$ cat src/rtl/stage_pkg.sv
// Shared pipeline-stage types: the bundle handed from fetch to read, and fetch FSM states.
package stage;

  localparam int INSN_SIZE   = 4;
  localparam int WORD_ADDR_W = 30;

  typedef struct packed {
    logic [WORD_ADDR_W-1:0] addr;
    logic [31:0]            insn;
  } InsnBundle;

  typedef enum logic [1:0] {BOOT, REQ, WAIT, HOLD} fetch_state_e;

endpackage

$ cat src/rtl/fetch_stage_if.sv
// Fetch stage bus: imem request/response, redirect, stall and the outgoing bundle.
interface fetch_stage_if #(parameter int ADDR_WIDTH = 32);
  import stage::*;

  logic                  imem_req_valid;
  logic [ADDR_WIDTH-3:0] imem_req_addr;
  logic                  imem_req_ready;
  logic                  imem_rsp_valid;
  logic [31:0]           imem_rsp_data;
  logic                  redirect_valid;
  logic [ADDR_WIDTH-3:0] redirect_addr;
  logic                  stall;
  logic                  out_valid;
  InsnBundle             out_insn;

  modport master (
    output imem_req_valid, imem_req_addr, out_valid, out_insn,
    input  imem_req_ready, imem_rsp_valid, imem_rsp_data, redirect_valid, redirect_addr, stall
  );

  modport slave (
    input  imem_req_valid, imem_req_addr, out_valid, out_insn,
    output imem_req_ready, imem_rsp_valid, imem_rsp_data, redirect_valid, redirect_addr, stall
  );

endinterface

$ cat src/rtl/fetch_skid_buffer.sv
// One-entry holding register for a response that arrives while the output slot is stalled.
module fetch_skid_buffer
  import stage::*;
(
  input  logic      clk,
  input  logic      rst,
  input  logic      load_i,
  input  logic      unload_i,
  input  logic      flush_i,
  input  InsnBundle data_i,
  output logic      valid_o,
  output InsnBundle data_o
);

  logic      valid_q;
  InsnBundle data_q;

  always_ff @(posedge clk) begin
    if (rst || flush_i) begin
      valid_q <= 1'b0;
      data_q  <= '0;
    end else if (load_i) begin
      valid_q <= 1'b1;
      data_q  <= data_i;
    end else if (unload_i) begin
      valid_q <= 1'b0;
    end
  end

  assign valid_o = valid_q;
  assign data_o  = data_q;

endmodule

$ cat src/rtl/fetch_stage.sv
// Instruction fetch: PC owner, single-outstanding imem requests, skid on stall, drop-on-flight redirect.
// Optional FETCH_TRACE_EN prints every bundle written to the output register.
`ifdef FETCH_TRACE_EN
`ifndef MSG
`define MSG(LVL, ARGS) $display ARGS
`endif
`endif

module fetch_stage
  import stage::*;
#(
  parameter int          ADDR_WIDTH = 32,
  parameter int unsigned BOOT_ADDR  = 0
) (
  input logic           clk,
  input logic           rst,
  fetch_stage_if.master bus
);

  localparam int WA = ADDR_WIDTH - 2;

  fetch_state_e  state_q, state_d;
  logic [WA-1:0] pc_q, pc_d, req_addr_q, req_addr_d;
  logic          drop_q, drop_d, out_valid_q, out_valid_d;
  InsnBundle     out_insn_q, out_insn_d, rsp_bundle, skid_data;
  logic          skid_valid, skid_load, skid_unload, skid_flush;
  logic          out_load, out_sel_skid, accept;

  assign rsp_bundle = '{addr: WORD_ADDR_W'(req_addr_q), insn: bus.imem_rsp_data};
  assign accept     = (state_q == REQ) && bus.imem_req_ready;

  fetch_skid_buffer u_skid (
    .clk      (clk),
    .rst      (rst),
    .load_i   (skid_load),
    .unload_i (skid_unload),
    .flush_i  (skid_flush),
    .data_i   (rsp_bundle),
    .valid_o  (skid_valid),
    .data_o   (skid_data)
  );

  always_comb begin
    state_d      = state_q;
    pc_d         = pc_q;
    req_addr_d   = req_addr_q;
    drop_d       = drop_q;
    out_valid_d  = out_valid_q & bus.stall;
    out_load     = 1'b0;
    out_sel_skid = 1'b0;
    skid_load    = 1'b0;
    skid_unload  = 1'b0;
    skid_flush   = 1'b0;
    if (bus.redirect_valid) begin
      pc_d        = bus.redirect_addr;
      out_valid_d = 1'b0;
      skid_flush  = 1'b0 | 1'b1;
      // A response landing this very cycle is the outstanding one: nothing left to drop.
      if (accept || (state_q == WAIT && !bus.imem_rsp_valid)) begin
        drop_d  = 1'b1;
        state_d = WAIT;
      end else begin
        drop_d  = 1'b0;
        state_d = REQ;
      end
    end else begin
      unique case (state_q)
        BOOT: state_d = REQ;
        REQ: if (bus.imem_req_ready) begin
          pc_d       = pc_q + WA'(1);
          req_addr_d = pc_q;
          state_d    = WAIT;
        end
        WAIT: if (bus.imem_rsp_valid) begin
          state_d = REQ;
          if (drop_q) begin
            drop_d = 1'b0;
          end else if (!out_valid_q || !bus.stall) begin
            out_load    = 1'b1;
            out_valid_d = 1'b1;
          end else begin
            skid_load = 1'b1;
            state_d   = HOLD;
          end
        end
        HOLD: if (!bus.stall && skid_valid) begin
          out_load     = 1'b1;
          out_sel_skid = 1'b1;
          out_valid_d  = 1'b1;
          skid_unload  = 1'b1;
          state_d      = REQ;
        end
        default: state_d = BOOT;
      endcase
    end
  end

  assign out_insn_d = !out_load ? out_insn_q : (out_sel_skid ? skid_data : rsp_bundle);

  always_ff @(posedge clk) begin
    if (rst) begin
      state_q     <= BOOT;
      pc_q        <= WA'(BOOT_ADDR);
      req_addr_q  <= WA'(BOOT_ADDR);
      drop_q      <= 1'b0;
      out_valid_q <= 1'b0;
      out_insn_q  <= '0;
    end else begin
      state_q     <= state_d;
      pc_q        <= pc_d;
      req_addr_q  <= req_addr_d;
      drop_q      <= drop_d;
      out_valid_q <= out_valid_d;
      out_insn_q  <= out_insn_d;
    end
  end

`ifdef FETCH_TRACE_EN
  always_ff @(posedge clk) begin
    if (!rst && out_load)
      `MSG(5, ("FETCH: addr=%h op=%h", {out_insn_d.addr, 2'b00}, out_insn_d.insn));
  end
`endif

  assign bus.imem_req_valid = (state_q == REQ);
  assign bus.imem_req_addr  = pc_q;
  assign bus.out_valid      = out_valid_q;
  assign bus.out_insn       = out_insn_q;

endmodule

$ cat src/flat_wrapper.sv
// flat-port wrapper written by rule: the top's interface ports become plain ports
module fetch_stage_flat import stage::*;
#(
  parameter int          ADDR_WIDTH = 32,
  parameter int unsigned BOOT_ADDR  = 0
)
  (clk, rst, bus_imem_req_valid, bus_imem_req_addr, bus_out_valid, bus_out_insn, bus_imem_req_ready, bus_imem_rsp_valid, bus_imem_rsp_data, bus_redirect_valid, bus_redirect_addr, bus_stall);
  fetch_stage_if #(.ADDR_WIDTH(ADDR_WIDTH)) bus_i ();
  input logic clk;
  input logic rst;
  output wire logic [$bits(bus_i.imem_req_valid)-1:0] bus_imem_req_valid;
  output wire logic [$bits(bus_i.imem_req_addr)-1:0] bus_imem_req_addr;
  output wire logic [$bits(bus_i.out_valid)-1:0] bus_out_valid;
  output wire logic [$bits(bus_i.out_insn)-1:0] bus_out_insn;
  input wire logic [$bits(bus_i.imem_req_ready)-1:0] bus_imem_req_ready;
  input wire logic [$bits(bus_i.imem_rsp_valid)-1:0] bus_imem_rsp_valid;
  input wire logic [$bits(bus_i.imem_rsp_data)-1:0] bus_imem_rsp_data;
  input wire logic [$bits(bus_i.redirect_valid)-1:0] bus_redirect_valid;
  input wire logic [$bits(bus_i.redirect_addr)-1:0] bus_redirect_addr;
  input wire logic [$bits(bus_i.stall)-1:0] bus_stall;
  assign bus_imem_req_valid = bus_i.imem_req_valid;
  assign bus_imem_req_addr = bus_i.imem_req_addr;
  assign bus_out_valid = bus_i.out_valid;
  assign bus_out_insn = bus_i.out_insn;
  assign bus_i.imem_req_ready = bus_imem_req_ready;
  assign bus_i.imem_rsp_valid = bus_imem_rsp_valid;
  assign bus_i.imem_rsp_data = bus_imem_rsp_data;
  assign bus_i.redirect_valid = bus_redirect_valid;
  assign bus_i.redirect_addr = bus_redirect_addr;
  assign bus_i.stall = bus_stall;
  fetch_stage #(.ADDR_WIDTH(ADDR_WIDTH), .BOOT_ADDR(BOOT_ADDR)) u_core (.clk(clk), .rst(rst), .bus(bus_i));
endmodule
$ cat config.mk
export PLATFORM = asap7
export DESIGN_NAME = fetch_stage_flat
export DESIGN_NICKNAME = d
export VERILOG_FILES = /design/src/rtl/stage_pkg.sv /design/src/rtl/fetch_stage_if.sv /design/src/rtl/fetch_skid_buffer.sv /design/src/rtl/fetch_stage.sv /design/src/flat_wrapper.sv
export SDC_FILE = /design/constraint.sdc
export NUM_CORES = 1
export LEC_CHECK = 0
export BUFFER_PORTS_ARGS = -buffer_cell BUFx2_ASAP7_75t_R
export CAP_MARGIN = 20
export CORE_ASPECT_RATIO = 0.75
export CORE_UTILIZATION = 46
export CORNER = BC
export CTS_CLUSTER_DIAMETER = 50
export DETAILED_ROUTE_END_ITERATION = 8
export PLACE_DENSITY = 0.71
export SYNTH_ARGS = -nofsm -noshare
export SYNTH_HDL_FRONTEND = slang
export SYNTH_HIERARCHICAL = 1
export SYNTH_MINIMUM_KEEP_SIZE = 0
export SYNTH_SLANG_ARGS = --single-unit
$ cat constraint.sdc
# times in ps, capacitances in fF
create_clock -name clk -period 250 [get_ports clk]
set_clock_uncertainty 5 [all_clocks]
set_input_delay 37.5 -clock clk [delete_from_list [all_inputs] [get_ports clk]]
set_output_delay 37.5 -clock clk [all_outputs]
set_load 1 [all_outputs]
# After elaboration in Yosys (flattened, before gate mapping)
# Index checks and enable logic that the tools add are counted.
# Widths: inputs -> output; s select.
# word_totals
ff_bits,189
input_bits,68
# op_classes
add_sub_neg,1
eq_ne,6
mux,37
bitwise_logic,2
n_reduce_logical,20
# ops
op,count
$mux 30,3
$mux 62,1
$add 30x1->30 const B,1
$mux 1,23
$mux 2,7
$reduce_bool 2->1,5
$pmux 2 s4,1
$reduce_and 3->1,2
$eq 2x2->1 const B,2
$pmux 1 s2,2
$reduce_and 2->1,2
$logic_and 1x1->1,3
$logic_not 1->1,3
$logic_or 1x1->1,3
$ne 3x1->1 const B,1
$ne 3x2->1 const B,1
$ne 3x3->1 const B,1
$eq 2x1->1 const B,1
$logic_not 2->1,1
$reduce_or 2->1,1
$and 1x1->1,1
$not 1->1,1

# Longest topological paths before layout
# logic_depth
ltp_word,8
mapped_depth,11
depth_no_buf,7

# By module
# Netlist, hierarchy kept.
# by_module_without_submodules
mod,instances,cells_each,area_per_inst_um2
fetch_stage,1,772,94.930
fetch_skid_buffer,1,335,41.276

# Least setup slack after synthesis
# OpenSTA, ideal clock, no wires.
# synth_path
path_kind,reg2reg
startpoint,reg u_core.state_q[1]
endpoint,"reg u_core.u_skid.data_q, in the netlist u_core/u_skid/data_o[10]"
setup_time_ps,15.1
t_arrival_ps,236.6
slack_ps,-6.7
stages_incl_launch_ff,11
synth_period_minus_slack_ps,256.7
cell_sequence,DFFHQNx1 > INVx1 > BUFx3 > AND5x1 > BUFx2 > BUFx2 > AND2x2 > BUFx6f > BUFx2 > AND2x2 > OA21x2
# synth_via
elab_chain_cells,3
# synth_lines
element,line_no,rtl
start: declaration,fetch_stage.sv:22,"fetch_state_e state_q, state_d;"
start signal: assignment,fetch_stage.sv:109,state_q <= state_d;
$eq 2x2->1,fetch_stage.sv:67,unique case (state_q)
$mux 1,fetch_stage.sv:67,
$mux 1,fetch_stage.sv:54,if (bus.redirect_valid) begin
named net u_core.skid_load,fetch_stage.sv:26,"logic skid_valid, skid_load, skid_unload, skid_flush;"
end signal: assignment,fetch_skid_buffer.sv:24,data_q <= data_i;
end: declaration,fetch_skid_buffer.sv:16,InsnBundle data_q;
# The timed path passes the listed nets, and every way through them passes these cells.
# A chain may end at the register's enable or synchronous reset.

# Worst setup path after layout
# layout_path
startpoint,reg u_core.state_q[0]
endpoint,out bus_imem_req_valid
# layout_via
elab_chain_cells,1
# layout_lines
element,line_no,rtl
$eq 2x1->1,fetch_stage.sv:125,assign bus.imem_req_valid = (state_q == REQ);
end: declaration,flat_wrapper.sv:11,output wire logic [$bits(bus_i.imem_req_valid)-1:0] bus_imem_req_valid;
# No other way between the ends.

==> impl_table.tex <==
\begin{tabular}{lr}
\hline
Metric & Value \\
\hline
\multicolumn{2}{l}{\textbf{Layout}} \\
\quad Share of post-route cells with drive strength above 1 & 45.87\% \\
\quad Area used by multi-input combinational logic & 64.75 um2 \\
\quad Ant diodes & 0 \\
\quad Area taken by flip-flops and latches & 55.11 um2 \\
\quad Total of fill cells in the finished design & 1506 \\
\quad Post-layout nets & 1374 \\
\quad Post-synthesis to final-layout area growth & 16.69\% \\
\multicolumn{2}{l}{\textbf{Setup path}} \\
\quad Data arrival time at the worst-slack endpoint & 178 ps \\
\quad Flop2flop setup slack & 32 ps \\
\quad Max Fanout on Critical Path & 13 \\
\quad Crit Reg-Reg Endpoint & u\_core/bus.imem\_req\_addr[26]\$\_SDFFE\_PP0P\_ \\
\quad Category of the worst setup path capture point & primary output \\
\quad Crit path required time & 208 ps \\
\quad Startpoint of the worst register-to-register path & u\_core/bus.imem\_req\_addr[11]\$\_SDFFE\_PP0P\_ \\
\quad Type of the worst setup path & reg -> out \\
\quad Crit path launch type & flop \\
\quad R2R depth & 6 \\
\multicolumn{2}{l}{\textbf{Clock tree}} \\
\quad Maximum root-to-sink buffer count & 2 \\
\quad Clock slew seen by the registers of the worst setup and hold paths & 15 ps \\
\quad Clock network latency to the later pin of the worst-skew pair & 64 ps \\
\quad Number of sinks driven by the clock tree & 189 \\
\quad Root buffer selected by CTS & BUFx4\_ASAP7\_75t\_R \\
\quad Number of resized instances in the post-cts repair step & 0 \\
\quad CTS tree & done \\
\quad Clock buffers created by TritonCTS & 17 \\
\quad Total number of H-tree levels & 4 \\
\multicolumn{2}{l}{\textbf{Power and ir drop}} \\
\quad Internal Power & 0.001839 W \\
\quad Combinational power share & 10.4\% \\
\quad IR drop worst, VDD & 6.257 mV \\
\quad Switching Share & 25.88\% \\
\quad Portion of total power attributed to sequential cells & 48.2\% \\
\quad Net switching power & 0.0006421 W \\
\quad Pleak & 107.4 nW \\
\quad Clock network fraction of design power & 41.4\% \\
\quad Total power divided by cell area & 15610 nW/um2 \\
\multicolumn{2}{l}{\textbf{Detailed routing}} \\
\quad Routed length on M2 & 1357 um \\
\quad Number of nets still failing antenna checks after routing & 0 \\
\quad Number of DRC markers after the initial detailed-route iteration & 278 \\
\quad Total number of vias & 10296 \\
\quad Number of vias per cell after detailed routing & 7.215 \\
\quad Routed WL & 3015 um \\
\quad Average wire length per cell after detail routing & 2.113 um \\
\quad Post-route DRC & 0 \\
\quad M3 WL & 1257 um \\
\quad Iteration count of the initial detailed-routing pass & 4 \\
\quad Total M4 wirelength after detailed routing & 313 um \\
\multicolumn{2}{l}{\textbf{Run status}} \\
\quad Result of the run & finished clean \\
\multicolumn{2}{l}{\textbf{STA}} \\
\quad Slew of the pin with the lowest slew margin & 110.9 ps \\
\quad Max-Slew Margin vs Limit & 65.34\% \\
\quad Endpoints failing hold & 0 \\
\quad Setup WS post-layout & 29.84 ps \\
\quad Count of final setup violators & 0 \\
\quad Minimum clock period & 220.2 ps \\
\quad Final cycle utilization of the critical path & 88.06\% \\
\quad Sum of negative setup slack & 0 ps \\
\quad RSZ-0062 raised after global routing & no \\
\quad Peak Freq & 4.542 GHz \\
\quad Number of pins with negative max-slew slack in the final report & 0 \\
\multicolumn{2}{l}{\textbf{Global route}} \\
\quad Via count of the first global-routing pass & 9167 \\
\quad First-pass GRT wire length & 4659 um \\
\quad Pin count of the biggest net entering global routing & 64 \\
\quad Overall overflow remaining after global route & 0 \\
\quad Global-route usage over all layers & 9.751\% \\
\multicolumn{2}{l}{\textbf{Floorplanning}} \\
\quad Die boundary height & 16.90 um \\
\quad Starting density of the core & 47.14\% \\
\quad Floorplan die area & 369.6 um2 \\
\quad Die Width & 21.87 um \\
\quad Total number of placement rows & 54 \\
\quad Core ar. & 288.9 um2 \\
\quad Top-Level Pins & 162 \\
\multicolumn{2}{l}{\textbf{Synth}} \\
\quad Avg Cell Area, Syn & 0.1230 um2 \\
\quad Netlist area before placement & 136.2 um2 \\
\quad Instance count of the mapped netlist & 1107 \\
\quad Register area share after synthesis & 40.46\% \\
\quad Number of storage elements in the synthesis netlist & 189 \\
\quad Distinct cells, synth & 28 \\
\quad Mapped Nets & 1175 \\
\quad Number of warnings printed during yosys synthesis & 34 \\
\multicolumn{2}{l}{\textbf{Place}} \\
\quad Worst setup slack before clock tree synthesis & 20.17 ps \\
\quad Number of buffers inserted by port buffering & 161 \\
\quad Final estimated routing congestion in global placement & 0.5679 \\
\quad HPWL after detailed placement & 2110 um \\
\multicolumn{2}{l}{\textbf{Min path}} \\
\quad Worst-case hold path end point & u\_core/bus.out\_valid\$\_SDFF\_PP0\_ \\
\quad Beginning of the worst hold path & bus\_stall \\
\quad Path type of the worst min-delay path & in -> reg \\
\quad Hold depth & 3 \\
\multicolumn{2}{l}{\textbf{Job}} \\
\quad Max-cap violations & 0 \\
\hline
\end{tabular}
final cells by class:
class | instances | area share [%]
Multi-Input combinational cell | 633 | 40.74
Clock buffer | 21 | 2.734
Sequential cell | 189 | 34.68
Tap cell | 108 | 1.981
Timing Repair Buffer | 266 | 13.39
Inverter | 199 | 5.486
Clock inverter | 11 | 0.9907
placed cells by master, fill, tap and decap left out:
cell type                 instances
OA21x2_ASAP7_75t_R              105
BUFx10_ASAP7_75t_R               16
AO221x1_ASAP7_75t_R              34
INVx2_ASAP7_75t_R                 1
AO21x1_ASAP7_75t_R               14
OR5x1_ASAP7_75t_R                14
BUFx12_ASAP7_75t_R                2
AO22x1_ASAP7_75t_R                1
INVx8_ASAP7_75t_R                 4
OR4x1_ASAP7_75t_R                22
NAND3x1_ASAP7_75t_R               1
INVx5_ASAP7_75t_R                 1
AO32x1_ASAP7_75t_R               37
OR4x2_ASAP7_75t_R                 1
OR3x1_ASAP7_75t_R                23
AND4x1_ASAP7_75t_R                2
OA211x2_ASAP7_75t_R              72
AND3x1_ASAP7_75t_R               16
AOI21x1_ASAP7_75t_R               2
INVx6_ASAP7_75t_R                 4
AND2x4_ASAP7_75t_R                1
NAND2x1_ASAP7_75t_R              34
CKINVDCx6p67_ASAP7_75t_R          1
BUFx4_ASAP7_75t_R                 1
BUFx6f_ASAP7_75t_R               10
NOR2x1_ASAP7_75t_R              110
OAI21x1_ASAP7_75t_R               5
AND5x1_ASAP7_75t_R                2
AND2x2_ASAP7_75t_R              107
INVx3_ASAP7_75t_R                 1
DFFHQNx1_ASAP7_75t_R            189
BUFx3_ASAP7_75t_R                30
BUFx2_ASAP7_75t_R               225
OR2x2_ASAP7_75t_R                12
XNOR2x2_ASAP7_75t_R               8
AOI211x1_ASAP7_75t_R              5
XNOR2x1_ASAP7_75t_R               5
INVx1_ASAP7_75t_R               198
BUFx24_ASAP7_75t_R                3
Yosys cell counts:
library cell            n  area, um2
AO22x1_ASAP7_75t_R      1     0.1312
BUFx6f_ASAP7_75t_R      3     0.4374
OR2x2_ASAP7_75t_R      12      1.050
OR4x1_ASAP7_75t_R      23      2.347
BUFx3_ASAP7_75t_R       6     0.5249
AO32x1_ASAP7_75t_R     37      4.316
DFFHQNx1_ASAP7_75t_R  189      55.11
NOR2x1_ASAP7_75t_R    110      9.623
AO221x1_ASAP7_75t_R    34      4.957
AOI211x1_ASAP7_75t_R    5     0.8748
AOI21x1_ASAP7_75t_R     2     0.2333
OR5x1_ASAP7_75t_R      14      1.633
OA211x2_ASAP7_75t_R    72      8.398
AND5x1_ASAP7_75t_R      2     0.2333
BUFx2_ASAP7_75t_R      71      5.176
AND2x2_ASAP7_75t_R    108      9.448
OR3x1_ASAP7_75t_R      23      2.012
XNOR2x2_ASAP7_75t_R     8      1.283
NAND2x1_ASAP7_75t_R    34      2.974
BUFx12f_ASAP7_75t_R     6      1.575
AND4x1_ASAP7_75t_R      2     0.2041
AO21x1_ASAP7_75t_R     14      1.225
XNOR2x1_ASAP7_75t_R     5     0.8748
OA21x2_ASAP7_75t_R    105      10.72
AND3x1_ASAP7_75t_R     16      1.400
OAI21x1_ASAP7_75t_R     5     0.5832
INVx1_ASAP7_75t_R     199      8.704
NAND3x1_ASAP7_75t_R     1     0.1604
power by group through the flow:
| stage | clock network (W) | logic (W) | registers (W) |
|---|---|---|---|
| 2_1_floorplan | 0 | 0.000162 | 0.00123 |
| 3_3_place_gp | 0 | 0.000235 | 0.00123 |
| 3_5_place_dp | 0 | 0.000236 | 0.00123 |
| 4_1_cts | 0.00104 | 0.000257 | 0.00120 |
| 5_1_grt | 0.00107 | 0.000269 | 0.00120 |
| 6_report | 0.00103 | 0.000258 | 0.00120 |
worst max path at each step:
stage	slack (ps)	to	startpoint	cells past startpoint
finish	30	bus_imem_req_valid	u_core/state_q[0]$_SDFFE_PP0P_	4
global route	22	bus_imem_req_valid	u_core/state_q[0]$_SDFFE_PP0P_	4
CTS	28	bus_imem_req_valid	u_core/state_q[0]$_SDFFE_PP0P_	4
detailed placement	20	u_core/u_skid/data_o[48]$_SDFFE_PP0P_	bus_redirect_valid	7
global placement	24	u_core/u_skid/data_o[42]$_SDFFE_PP0P_	bus_redirect_valid	7
floorplan	1	u_core/u_skid/data_o[10]$_SDFFE_PP0P_	u_core/state_q[1]$_SDFFE_PP0P_	10
worst max-delay path, cell delays in order, from the launching register on:
cell	delay [ps]
DFFHQNx1_ASAP7_75t_R	38
BUFx3_ASAP7_75t_R	24
INVx1_ASAP7_75t_R	18
AND2x2_ASAP7_75t_R	20
BUFx2_ASAP7_75t_R	14
registers in the layout, summed over array words and instances, names as in the netlist:
signal                    count
u_core/u_skid/valid_o         1
u_core/bus.imem_req_addr     30
u_core/bus.out_insn          62
u_core/state_q                2
u_core/u_skid/data_o         62
u_core/bus.out_valid          1
u_core/drop_q                 1
u_core/req_addr_q            30
stage by stage:
step           total power [W]  hold slack [ps]  cells  utilization (%)  cell area (um2)
3_3_place_gp          0.001468            43.72   1332            51.37            148.4
6_report              0.002482            4.232   1427            55.01            158.9
4_1_cts               0.002492          0.07870   1424            54.93            158.7
2_1_floorplan         0.001394            38.51   1107                -            136.2
3_5_place_dp          0.001469            43.95   1332            51.37            148.4
5_1_grt               0.002533          0.01343   1427            55.01            158.9
logic make-up (layout without fill, tap and decap cells):
group                     Yosys count  in the layout  synth area share, %
AOI/OAI and AO/OA                 275            275                23.08
buffers and inverters             285            497                12.05
DFF                               189            189                40.46
xor gates and xnor gates           13             13                1.584
and+or+nand+nor                   345            345                22.82
routing by layer:
metal / GRT usage (%) / share of wire, %
M5: 2.382 / 2.9
M4: 2.888 / 10
M3: 16.43 / 42
M2: 26.31 / 45
M6: 0 / 0
M7: 0 / 0
timing repair:
action,in CTS,in global routing
hold buffers,60,3
setup buffers,0,0
hold endpoints to repair,54,3
Power figures use the tool's default switching activity.
